[src/rtl/proc_pkg.sv]
// Shared processor constants: default register-bank geometry and the write-counter ceiling.
package proc_pkg;

  localparam int DEFAULT_DATA_W   = 8;
  localparam int DEFAULT_NUM_REGS = 4;
  localparam int WR_COUNT_W       = 8;

  localparam logic [WR_COUNT_W-1:0] WR_COUNT_MAX = 8'd255;

  // The counter holds at its ceiling instead of wrapping back to zero.
  function automatic logic [WR_COUNT_W-1:0] sat_inc(input logic [WR_COUNT_W-1:0] value);
    return (value == WR_COUNT_MAX) ? value : value + 1'b1;
  endfunction

endpackage

[src/rtl/reg_bank_sel.sv]
// Small register bank with selectable write source, a 1-cycle registered read port and a read-only external slot.
// Optional macro REG_BANK_BYPASS_EN forwards same-cycle write data to a read of the same index.
module reg_bank_sel
  import proc_pkg::*;
#(
  parameter int DATA_W   = DEFAULT_DATA_W,
  parameter int NUM_REGS = DEFAULT_NUM_REGS
) (
  input  logic                  clock,
  input  logic                  reset_n,
  input  logic [DATA_W-1:0]     in,
  input  logic [DATA_W-1:0]     barramento_mem,
  input  logic                  src_mem,
  input  logic                  wr_en,
  input  logic [$clog2(NUM_REGS)-1:0] wr_sel,
  input  logic                  rd_req,
  input  logic [$clog2(NUM_REGS)-1:0] rd_sel,
  input  logic [DATA_W-1:0]     ext_in,
  output logic [DATA_W-1:0]     choice_out,
  output logic                  choice_valid,
  output logic [DATA_W-1:0]     led_output,
  output logic [NUM_REGS-1:0]   dirty,
  output logic [WR_COUNT_W-1:0] wr_count
);

  localparam int SEL_W = $clog2(NUM_REGS);
  localparam logic [SEL_W-1:0] EXT_IDX = SEL_W'(NUM_REGS - 1);

  // The top entry is never written; reads of that index come from ext_in instead.
  logic [DATA_W-1:0]   regs [NUM_REGS];
  logic [DATA_W-1:0]   wr_data;
  logic                wr_accept;
  logic [DATA_W-1:0]   rd_data;
  logic [NUM_REGS-1:0] dirty_next;

  assign wr_data   = src_mem ? barramento_mem : in;
  assign wr_accept = wr_en && (wr_sel != EXT_IDX);

  always_comb begin
    rd_data = (rd_sel == EXT_IDX) ? ext_in : regs[rd_sel];
`ifdef REG_BANK_BYPASS_EN
    if (wr_accept && (wr_sel == rd_sel)) begin
      rd_data = wr_data;
    end
`endif
  end

  // Set wins over clear so a write racing a read of the same slot stays flagged.
  always_comb begin
    dirty_next = dirty;
    if (rd_req) begin
      dirty_next[rd_sel] = 1'b0;
    end
    if (wr_accept) begin
      dirty_next[wr_sel] = 1'b1;
    end
  end

  always_ff @(posedge clock or negedge reset_n) begin
    if (!reset_n) begin
      for (int i = 0; i < NUM_REGS; i++) begin
        regs[i] <= '0;
      end
      choice_out   <= '0;
      choice_valid <= 1'b0;
      led_output   <= '0;
      dirty        <= '0;
      wr_count     <= '0;
    end else begin
      if (wr_accept) begin
        regs[wr_sel] <= wr_data;
        wr_count     <= sat_inc(wr_count);
      end
      if (rd_req) begin
        choice_out <= rd_data;
      end
      choice_valid <= rd_req;
      led_output   <= in;
      dirty        <= dirty_next;
    end
  end

endmodule

[config.mk]
export PLATFORM = asap7
export DESIGN_NAME = reg_bank_sel
export DESIGN_NICKNAME = d
export VERILOG_FILES = /design/src/rtl/proc_pkg.sv /design/src/rtl/reg_bank_sel.sv
export SDC_FILE = /design/constraint.sdc
export NUM_CORES = 1
export LEC_CHECK = 0
export ABC_AREA = 1
export BUFFER_PORTS_ARGS = -buffer_cell BUFx2_ASAP7_75t_R
export CAP_MARGIN = 40
export CORE_MARGIN = 2.5
export CORE_UTILIZATION = 50
export CORNER = BC
export DETAILED_ROUTE_END_ITERATION = 12
export HOLD_SLACK_MARGIN = 5.0
export PLACE_DENSITY = 0.78
export SLEW_MARGIN = 20
export SYNTH_ARGS = -nofsm -noshare
export SYNTH_HDL_FRONTEND = slang
export SYNTH_SLANG_ARGS = --single-unit
[constraint.sdc]
# times in ps, capacitances in fF
create_clock -name clock -period 180 [get_ports clock]
set_input_delay 27 -clock clock [delete_from_list [all_inputs] [get_ports clock]]
set_output_delay 27 -clock clock [all_outputs]
set_load 2 [all_outputs]
* Word level (Yosys, flattened, before mapping) *
Index checks and enable logic that the tools add are counted.
Widths: inputs -> output; s select.

storage, ports and cells
  input port bits = 33
  output and inout port bits = 29
  register bits after elaboration = 61
  logic and storage cells = 45

cells by class
  reduce and logical (&&, ||, !) cells = 5
  bitwise logic cells = 6
  muxes and demuxes = 14
  equal/unequal tests = 3
  add/subtract/negate cells = 1
  $lt $le $gt $ge = 7

operators by type and width
  operator             count
  $mux 8               5
  $bwmux 32            1
  $bmux 8 s2           1
  $demux 8 s2          1
  $add 8x1->8 const B  1
  $eq 8x8->1 const B   1
  $mux 4               2
  $ge 3x3->1 const B   2
  $lt 2x3->1 const B   2
  $not 2->3            2
  $and 4x4->4          1
  $demux 1 s2          2
  $ge 2x1->1 const B   2
  $logic_and 1x1->1    4
  $not 4->4            1
  $or 4x4->4           1
  $lt 3x1->1 const B   1
  $eq 2x2->1 const B   1
  $mux 1               2
  $ne 2x2->1 const B   1
  $reduce_and 2->1     1
  $not 1->1            1

* Logic depth before layout (Yosys ltp) *
Gate-level depths: netlist (run 1).

  depth in word-level cells = 9
  gate-level depth with buffers = 7

* Least setup slack after synthesis (run 1) *
OpenSTA, ideal clock, no wires.

  kind = register to register
  start = register wr_count[0]
  end = register wr_count[5]
  stages on the path, launching flop included = 7
  required time = 164.9 ps
  path buffers = 1
  arrival = 140.5 ps
  setup slack = 24.4 ps
  cell sequence = DFFASRHQNx1 -> NOR2x2 -> NAND2x2 -> OAI21x1 -> BUFx12f -> NAND2x2 -> OAI21x1

on the way
  word-level cells in the longest chain between the ends = 3
  elaborated cells between the ends (all ways) = 4

RTL lines
  item                                                                 RTL line            text
  from (decl)                                                          reg_bank_sel.sv:23  output logic [WR_COUNT_W-1:0] wr_count
  from (signal assigned)                                               reg_bank_sel.sv:72  wr_count <= sat_inc(wr_count);
  parallel branches: the longest is 3 deep, another holds $add 8x1->8  -

Parallel ways; which one is timed is not known.
A chain may end at the register's enable or synchronous reset.

* Worst setup path in the final report (run 1) *
Same ends and word-level chain as after synthesis.

==> metrics.md, run 1 <==
| Metric | Value |
|---|---|
| PwrDens | `22200 nW/um^2` |
| Seq/Total Area, Yosys | `0.493` |
| DRT antenna net count | `0` |
| Vias in the first global route | `2566` |
| CP Capture Point | `wr_count[5]` |
| Clk root buf | `BUFx2` |
| Xor and xnor area share after synthesis | `0.0197` |
| Tmin final | `171 ps` |
| Worst R2R End | `wr_count[5]` |
| Worst slew margin | `0.800` |
| Mapped Cells | `290` |
| Vias per cell | `5.64` |
| Slowest stage delay, CP | `61 ps` |
| Mapped cell area | `40.8 sq um` |
| Critical Path Sink Type | `flop` |
| M2 Wirelength | `320 um` |
| Critical path data arrival time | `200 ps` |
| Initial DRC count | `35` |
| Die width | `14.0 um` |
| Area share of and/or/nand/nor cells after synthesis | `0.163` |
| DRC | `0` |
| Hold Crit Class | `primary input to asynchronous set/reset pin` |
| ANT cells | `0` |
| Drt total wl | `828 um` |
| DIE HEIGHT | `14.0 um` |
| Max Cap Violations | `0` |
| Area share of fa/ha/maj cells after synthesis | `0` |
| Setup crit start kind | `flop` |
| Fin crit share | `0.951` |
| Clock Sinks | `53` |
| FP Rows | `32` |
| Clock buffer depth | `2` |
| Worst path slowest cell | `DFFASRHQNx1` |
| Detailed-route via count | `2872` |
| GRT Overall Usage | `0.0520` |
| HPWL Detailed | `653 um` |
| Nets | `477` |
| Initial Util | `0.526` |
| Final Max Tran Viols | `0` |
| Fmax | `5.84 GHz` |
| Area Overhead vs Synth | `27.9%` |
| WS Path Type | `flop to flop` |
| WL M4 | `106 um` |
| Worst setup startpoint | `wr_count[0]` |
| Status | `finished clean` |
| Worst Max-Slew Pin Slew | `64.0 ps` |
| Peak VDD IR | `5880 uV` |
| Synth Register Bits | `53` |
| Drt first pass iters | `2` |
| Num CTS Buffers | `5` |
| Full die area | `197 sq um` |
| CTS HTree Levels | `2` |
| Crit path buf inv count | `1` |
| Final setup vio count | `0` |
| Wire length per cell | `1.63 um` |
| WL M3 | `367 um` |
| Clk Latency, worst-skew pair | `43 ps` |
| Worst reg2reg path startpoint | `wr_count[0]` |
| Crit path cell chain | `NOR2x2 -> NAND2x2 -> OAI21x1 -> BUFx3 -> OAI21x1` |
| Global-route congestion overflow total | `0` |
| Gpl congestion | `0.541` |
| Share of layout cells above drive strength 1 | `0.315` |
| Sum Neg Setup Slack | `0 ps` |
| Buffers added on ports | `61` |
| Leakage power | `22.9 nW` |
| Clk pin slew, worst setup/hold paths | `34 ps` |
| First-pass GRT wire length | `1.34 mm` |
| Fin util | `0.673` |
| Setup Skew | `4.26 ps` |
| Synth Warn # | `1` |
| Register-to-Register Path Depth | `5` |
| RSZ-0062 raised after global routing | `no` |
| Resized Gates After CTS | `0` |
| Req. time, crit path | `209 ps` |
| Reg2reg setup slack | `9 ps` |
| Core area | `77.4 sq um` |
| Ports | `62` |
| Yosys cell types | `26` |
| Syn avg cell area | `0.141 sq um` |
| Critical path depth | `5` |
| Crit path top cell by count | `OAI21x1` |
| Largest family of logic cells by synthesized area | `compound AO/OA/AOI/OAI gates` |
| CTS tree | `done` |
| Worst-path fanout max | `8` |
| Fin. Hold Viols | `0` |
| Fillers | `428` |
| Largest net degree at the start of global routing | `20` |
| Compound-Gate Fraction of Synth Area | `0.221` |
| CP top delay family | `flip-flops` |
[metal layers]
layer	GRT usage	vias to the layer above	share of wire
M7	0	-	0
M4	0.0310	32	0.13
M1	-	1149	-
M2	0.113	1539	0.39
M6	0	0	0
M5	0.0176	0	0.040
M3	0.0939	152	0.44
[Yosys cell counts]
cell type / count / area share
DFFASRHQNx1: 53 / 0.49
XNOR2x2: 1 / 0.0039
AND2x4: 1 / 0.0036
OR3x1: 1 / 0.0021
OAI21x1: 21 / 0.060
OAI22x1: 4 / 0.014
NOR2x2: 1 / 0.0036
AND3x1: 5 / 0.011
XOR2x2: 4 / 0.016
INVx5: 1 / 0.0025
AO21x1: 43 / 0.092
BUFx2: 2 / 0.0036
NAND2x1: 17 / 0.036
AOI21x1: 12 / 0.034
NAND2x2: 6 / 0.021
OR2x2: 1 / 0.0021
BUFx4f: 1 / 0.0029
BUFx12f: 1 / 0.0064
BUFx3: 5 / 0.011
NAND3x1: 1 / 0.0039
INVx2: 2 / 0.0029
BUFx6f: 3 / 0.011
INVx1: 58 / 0.062
NOR2x1: 37 / 0.079
OA21x2: 8 / 0.020
TIEHIx1: 1 / 0.0011
[layout make-up]
class	instances	area, sq um	share of cell area
sequential	53	20.1	0.385
multi-input combinational	163	16.5	0.316
timing repair buffer	107	7.96	0.153
inverter	61	2.76	0.0528
tie	53	2.32	0.0445
tap	64	1.87	0.0358
clock buffer	7	0.612	0.0117
clock inverter	1	0.0729	0.00140
[worst min-delay path by stage]
stage,slack (ps),end,depth (start not counted),startpoint
after floorplan,10,choice_out[0],0,reset_n
after global placement,29,led_output[0],1,in[0]
after detailed placement,29,led_output[3],1,in[3]
after CTS,6,choice_out[4],3,reset_n
after global routing,5,choice_out[4],4,ext_in[4]
final,6,dirty[0],3,reset_n
[sequential cells by signal (all words and copies together) (netlist names)]
name and count:
wr_count 8, led_output 8, regs 24, dirty 4, choice_valid 1, choice_out 8
[power breakdown]
group / internal [W] / total (W) / leakage [nW] / switching [W]
registers: 0.000461 / 0.000515 / 6.12 / 0.0000541
logic: 0.000197 / 0.000428 / 16.3 / 0.000230
clock network: 0.0000735 / 0.000213 / 0.462 / 0.000139
[worst register-to-register path, stage delays in order (launching register included)]
cell	delay [ps]
DFFASRHQNx1	61
NOR2x2	22
NAND2x2	19
OAI21x1	13
BUFx3	27
OAI21x1	14
[layout by cell type, fill, tap and decap left out, drive strengths merged]
cell type / Yosys / layout
AND2: 1 / 1
AND3: 5 / 5
AO21: 43 / 43
AOI21: 12 / 12
BUF: 12 / 114
DFFASRHQN: 53 / 53
INV: 61 / 62
NAND2: 23 / 23
NAND3: 1 / 1
NOR2: 38 / 38
OA21: 8 / 8
OAI21: 21 / 21
OAI22: 4 / 4
OR2: 1 / 1
OR3: 1 / 1
TIEHI: 1 / 53
XNOR2: 1 / 1
XOR2: 4 / 4
[metrics by stage]
step,worst slack (ps),hold slack (ps),std cells,area (sq um),total power [W]
6_report,8.80,5.70,509,52.2,0.00116
5_1_grt,2.74,5.40,509,52.2,0.00120
3_5_place_dp,15.6,29.3,466,48.9,0.000940
2_1_floorplan,24.4,10.1,342,43.0,0.000841
3_3_place_gp,20.0,29.2,466,48.9,0.000936
4_1_cts,9.68,5.88,509,52.2,0.00116
[cells by family after synthesis]
kind of cell    Yosys count
compound gates           88
xor+xnor                  5
buf+inv                  73
flops                    53
other cells               1
simple gates             70
[what timing repair did]
action / in CTS / in global routing
hold buffers: 35 / 0
setup buffers: 0 / 0
hold endpoints to repair: 36 / 0
No activity file was read; power rests on OpenSTA's default activity.
==> run 2, diff against run 1 <==
Settings changed: RECOVER_POWER from default to 25.
==> run 2 against run 1 <==
  * Non-clock buffer count unchanged
  * Count of clock-buffer cells in the layout unchanged
  * Sequential power is essentially flat
  * Flip-flop and latch count stayed put
  * Via count is 0.24% higher
  * Combinational power about the same
  * Critical path type unchanged
  * Fmax unchanged
  * Utilization barely moved
  * Clock power about the same
  * Worst setup slack is essentially flat
  * Global-route usage did not move
  * Cell area about the same
==> metrics.md, run 2 (synthesis gave the netlist of run 1 again) <==
| Metric | Value |
|---|---|
| Clock buffer depth | `2 (unchanged)` |
| Drt first pass iters | `2 (unchanged)` |
| Global-route congestion overflow total | `0 (unchanged)` |
| Largest net degree at the start of global routing | `20 (unchanged)` |
| Reg2reg setup slack | `9 ps (about the same)` |
| Crit path cell chain | `NOR2x2 -> NAND2x2 -> OAI21x1 -> BUFx3 -> OAI21x1` |
| Most common cell after layout, fill and taps aside | `BUFx2` |
| Resized Gates After CTS | `0 (unchanged)` |
| Vias per cell | `5.66 (+0.24%)` |
| FP Rows | `32 (unchanged)` |
| Crit path top cell by count | `OAI21x1` |
| Worst Max-Slew Pin Slew | `64.0 ps (-0.00180 ps)` |
| Tmin final | `171 ps (-0.0000100 ps)` |
| Share of layout cells above drive strength 1 | `0.315 (unchanged)` |
| ANT cells | `0 (unchanged)` |
| PwrDens | `22200 nW/um^2 (about the same)` |
| Fillers | `429 (+0.23%)` |
| CTS tree | `done` |
| Gpl congestion | `0.541 (unchanged)` |
| Req. time, crit path | `209 ps (about the same)` |
| M2 Use GR | `0.113 (unchanged)` |
| Buffers added on ports | `61 (unchanged)` |
| Register-to-Register Path Depth | `5 (unchanged)` |
| Num CTS Buffers | `5 (unchanged)` |
| Hold EP | `choice_out[4]` |
| Initial DRC count | `35 (unchanged)` |
| Routing usage on M3 | `0.0939 (unchanged)` |
| Leakage power | `22.8 nW (-0.19%)` |
| Hold Crit Class | `primary input to flop` |
| Critical Path Sink Type | `flop` |
| Final Max Tran Viols | `0 (unchanged)` |
| GR Util M4 | `0.0310 (unchanged)` |
| GR peak layer | `M2` |
| Setup crit start kind | `flop` |
| Worst hold path cell count | `4` |
| DRT antenna net count | `0 (unchanged)` |
| Wire length per cell | `1.63 um (+0.12%)` |
| Worst R2R End | `wr_count[5]` |
| Fmax | `5.84 GHz (unchanged)` |
| Slowest stage delay, CP | `61 ps (about the same)` |
| HPWL Detailed | `653 um (unchanged)` |
| Full die area | `197 sq um (unchanged)` |
| Sum Neg Setup Slack | `0 ps (unchanged)` |
| Vias in the first global route | `2566 (unchanged)` |
| Clock Sinks | `53 (unchanged)` |
| GRT Overall Usage | `0.0520 (unchanged)` |
| Most frequent cells in the layout | `BUFx2, INVx1, DFFASRHQNx1, TIEHIx1, AO21x1` |
| Min-delay src | `ext_in[4]` |
| DRC | `0 (unchanged)` |
| Max Cap Violations | `0 (unchanged)` |
| Drt total wl | `829 um (+0.12%)` |
| Initial Util | `0.526 (unchanged)` |
| Status | `finished clean` |
| Clk Latency, worst-skew pair | `43 ps (about the same)` |
| Setup Skew | `4.26 ps (unchanged)` |
| Hold Slack | `7.18 ps (+1.48 ps)` |
| Worst slew margin | `0.800 (about the same)` |
| Largest Register | `regs` |
| Clk pin slew, worst setup/hold paths | `34 ps (about the same)` |
| Final setup vio count | `0 (unchanged)` |
| First-pass GRT wire length | `1.34 mm (unchanged)` |
| WS Path Type | `flop to flop` |
| Detailed-route via count | `2879 (+0.24%)` |
| Core area | `77.4 sq um (unchanged)` |
| Fin cells | `509 (unchanged)` |
| Worst-path fanout max | `8 (unchanged)` |
| Peak VDD IR | `5880 uV (about the same)` |
| Fin. Hold Viols | `0 (unchanged)` |
| Critical path data arrival time | `200 ps (about the same)` |
| Die width | `14.0 um (unchanged)` |
| Worst reg2reg path startpoint | `wr_count[0]` |
| CTS HTree Levels | `2 (unchanged)` |
| DP Cell Count | `466 (unchanged)` |
| Ports | `62 (unchanged)` |
| Fin crit share | `0.951 (about the same)` |
| Max reg flops | `24 (unchanged)` |
| Worst path slowest cell | `DFFASRHQNx1` |
| Clk root buf | `BUFx2` |
| DIE HEIGHT | `14.0 um (unchanged)` |
| Area Overhead vs Synth | `27.9% (about the same)` |
| RSZ-0062 raised after global routing | `no` |
| Nets | `477 (unchanged)` |
-- run 2: cell types whose count changed in the layout (fill, tap and decap cells not counted) --
cell,change
BUFx2,+2
BUFx3,-2
-- run 2: repair_timing --
action                     CTS  global route
hold buffers                35             0
setup endpoints to repair    0             0
hold endpoints to repair    36             0
setup buffers                0             0
-- run 2: per-stage QoR --
step / total power [W] / setup WS, ps / util / instance area, sq um
6_report: 0.00115 / 8.80 / 0.673 / 52.1
2_1_floorplan: 0.000841 / 24.4 / - / 43.0
3_5_place_dp: 0.000940 / 15.6 / 0.632 / 48.9
5_1_grt: 0.00120 / 2.74 / 0.673 / 52.1
3_3_place_gp: 0.000936 / 20.0 / 0.632 / 48.9
4_1_cts: 0.00116 / 9.68 / 0.673 / 52.2
-- run 2: per-layer routing --
| metal | wire length, um | share of wire |
|---|---|---|
| M2 | 319 | 0.38 |
| M3 | 368 | 0.44 |
| M4 | 107 | 0.13 |
| M5 | 33 | 0.040 |
| M6 | 0 | 0 |
| M7 | 0 | 0 |
-- run 2: power breakdown --
group | internal [W] | total [W] | leakage (nW) | switching (W)
clock | 0.0000735 | 0.000213 | 0.462 | 0.000139
sequential | 0.000461 | 0.000515 | 6.12 | 0.0000541
combinational | 0.000197 | 0.000427 | 16.2 | 0.000230
total | 0.000732 | 0.00115 | 22.8 | 0.000423
-- run 2: area by class of cell --
class	count	area, sq um	share of cell area
Tie cell	53	2.32	0.0445
Tap cell	64	1.87	0.0358
Sequential cell	53	20.1	0.385
Clock buffer	7	0.612	0.0117
Clock inverter	1	0.0729	0.00140
Timing Repair Buffer	107	7.93	0.152
Inverter	61	2.76	0.0529
Multi-Input combinational cell	163	16.5	0.316
-- run 2: how the worst max path moves through the flow --
stage                   to         from  cells after the start
6_report       wr_count[5]  wr_count[0]                      5
5_1_grt        wr_count[5]  wr_count[0]                      5
4_1_cts        wr_count[3]  wr_count[0]                      5
3_5_place_dp   wr_count[3]  wr_count[0]                      5
3_3_place_gp   wr_count[5]  wr_count[0]                      5
2_1_floorplan  wr_count[5]  wr_count[0]                      6
-- run 2: critical path: cells and delay by family (launching register included) --
kind,cells,cell delay [ps]
AO/OA/AOI/OAI,2,26
flip-flops,1,61
buffers and inverters,1,27
AND/OR/NAND/NOR,2,40
==> run 3, diff against run 2 <==
Settings changed: CORE_ASPECT_RATIO from default to 1.1, HOLD_SLACK_MARGIN 5.0 to default.
==> run 3 against run 2 <==
  * Sequential share of layout area up 0.76 points
  * Flip-flop and latch count unchanged
  * Worst setup slack better by 5.0 ps
  * Global-route usage shrank 0.090 points
  * Non-clock buffer count decreased by 15
  * Die area about the same
  * Cell area fell by 1.9%
  * Count of clock-buffer cells in the layout stayed put
  * Largest cell class unchanged
  * Routed wire length decreased by 2.1%
  * Clock power decreased by 5%
  * Largest power group unchanged
  * Register-to-register slack gained 5 ps
==> metrics.md, run 3 (synthesis gave the netlist of run 1 again) <==
| Metric | Value |
|---|---|
| Vias in the first global route | `2662 (+3.7%)` |
| Fin. Hold Viols | `0 (unchanged)` |
| Worst reg2reg path startpoint | `wr_count[1]` |
| Num CTS Buffers | `5 (unchanged)` |
| HPWL Detailed | `645 um (-1.3%)` |
| Final Max Tran Viols | `0 (unchanged)` |
| Hold EP | `led_output[0]` |
| Reg2reg setup slack | `14 ps (+5 ps)` |
| Post-CTS Setup Inserts | `0 (unchanged)` |
| Resized Gates After CTS | `0 (unchanged)` |
| PwrDens | `22400 nW/um^2 (+1.2%)` |
| Most frequent cells in the layout | `BUFx2, INVx1, DFFASRHQNx1, TIEHIx1, AO21x1` |
| Vias per cell | `5.66 (+0.10%)` |
| Min-delay src | `in[0]` |
| Global-route congestion overflow total | `0 (unchanged)` |
| Clk Latency, worst-skew pair | `43 ps (about the same)` |
| CTS tree | `done` |
| Sum Neg Setup Slack | `0 ps (unchanged)` |
| Fin crit share | `0.923 (-0.0280)` |
| Wire length per cell | `1.63 um (+0.31%)` |
| Clock buffer depth | `2 (unchanged)` |
| Clk pin slew, worst setup/hold paths | `34 ps (about the same)` |
| Nets | `462 (-3.1%)` |
| Setup Skew | `4.52 ps (+0.261 ps)` |
| Max Cap Violations | `0 (unchanged)` |
| Most common cell after layout, fill and taps aside | `BUFx2` |
| Post-route cell area | `51.1 sq um (-1.9%)` |
| CTS HTree Levels | `2 (unchanged)` |
| Worst Max-Slew Pin Slew | `184 ps (+120 ps)` |
| ANT cells | `0 (unchanged)` |
| DRC | `0 (unchanged)` |
| Hold Crit Class | `primary input to flop` |
| Critical path data arrival time | `197 ps (-3 ps)` |
| Largest Register | `regs` |
| Leakage power | `22.1 nW (-3.1%)` |
| Initial Util | `0.520 (-0.00588)` |
| Detailed-route via count | `2814 (-2.3%)` |
| First-pass GRT wire length | `1.32 mm (-1.0%)` |
| Gpl congestion | `0.536 (-0.98%)` |
| Register-to-Register Path Depth | `6 (+1)` |
| Area Overhead vs Synth | `25.4%` |
| Final setup vio count | `0 (unchanged)` |
| Worst hold path cell count | `3 (-1)` |
| Share of layout cells above drive strength 1 | `0.289 (-0.0256)` |
| DIE HEIGHT | `14.5 um (+3.1%)` |
| Ports | `62 (unchanged)` |
| Tmin final | `166 ps (-5.03 ps)` |
| WS Path Type | `flop to flop` |
| Peak VDD IR | `5380 uV (-8.4%)` |
| DRT antenna net count | `0 (unchanged)` |
| Buffers added on ports | `61 (unchanged)` |
| Status | `finished clean` |
| Max reg flops | `24 (unchanged)` |
| Drt total wl | `812 um (-2.1%)` |
| Fin util | `0.653 (-0.0204)` |
| Initial DRC count | `58 (+66%)` |
| Worst-path fanout max | `10 (+2)` |
| Clk root buf | `BUFx2` |
| GRT Overall Usage | `0.0511 (-0.000902)` |
| Critical Path Sink Type | `flop` |
| Largest net degree at the start of global routing | `54 (+170%)` |
| RSZ-0062 raised after global routing | `no` |
| Req. time, crit path | `211 ps (+2 ps)` |
| Core area | `78.3 sq um (+1.1%)` |
| Placed Area | `49.0 sq um (+0.12%)` |
| Fmax | `6.02 GHz (+3.0%)` |
| Place WS | `16.9 ps (+1.28 ps)` |
| Die width | `13.6 um (-3.0%)` |
| Setup crit start kind | `flop` |
| Full die area | `197 sq um (about the same)` |
| Worst R2R End | `wr_count[2]` |
| Worst slew margin | `0.424 (-0.376)` |
| Clock Sinks | `53 (unchanged)` |
| FP Rows | `34 (+6.3%)` |
| Drt first pass iters | `2 (unchanged)` |
| Post-route setup slack | `13.8 ps (+5.03 ps)` |
-- run 3: critical path, cell delays in order (launching register included) --
cell and delay, ps:
DFFASRHQNx1 57, NOR2x2 19, NAND2x2 12, OAI21x1 23, BUFx6f 25, NAND2x1 11, OAI21x1 7
-- run 3: area by class of cell --
| class | instances | area (sq um) |
|---|---|---|
| fillers | 423 | 27.2 |
| flip-flops and latches | 53 | 20.1 |
| multi-input cells | 163 | 16.5 |
| repair buffers | 92 | 6.88 |
| inverters | 61 | 2.76 |
| tie cells | 53 | 2.32 |
| well taps | 68 | 1.98 |
| clock buffers | 7 | 0.612 |
-- run 3: worst max-delay path by stage --
stage,from,to,slack (ps)
after floorplan,wr_count[0],wr_count[5],24
after global placement,wr_count[1],wr_count[2],21
after detailed placement,wr_count[1],wr_count[2],17
after CTS,wr_count[1],wr_count[2],13
after global routing,wr_count[1],wr_count[2],8
final,wr_count[1],wr_count[2],14
-- run 3: metrics by stage --
step	hold WS [ps]	instances	power (W)
2_1_floorplan	10.1	342	0.000841
3_3_place_gp	29.2	468	0.000941
3_5_place_dp	29.3	468	0.000948
4_1_cts	4.24	497	0.00115
5_1_grt	3.01	497	0.00119
6_report	4.92	497	0.00115
-- run 3: layer usage --
metal | global-route usage | wire length [um] | vias to the layer above
M1 | - | - | 1118
M2 | 0.108 | 288 | 1507
M3 | 0.0956 | 373 | 159
M4 | 0.0327 | 118 | 30
M5 | 0.0146 | 31 | 0
M6 | 0 | 0 | 0
M7 | 0 | 0 | -
-- run 3: timing repair --
item,CTS,global route
setup endpoints to repair,0,0
hold buffers,22,0
hold endpoints to repair,37,0
-- run 3: power breakdown --
part	total, W	switching (W)	internal [W]
sequential	0.000510	0.0000488	0.000461
combinational	0.000433	0.000236	0.000197
clock	0.000203	0.000133	0.0000701
total	0.00115	0.000418	0.000729
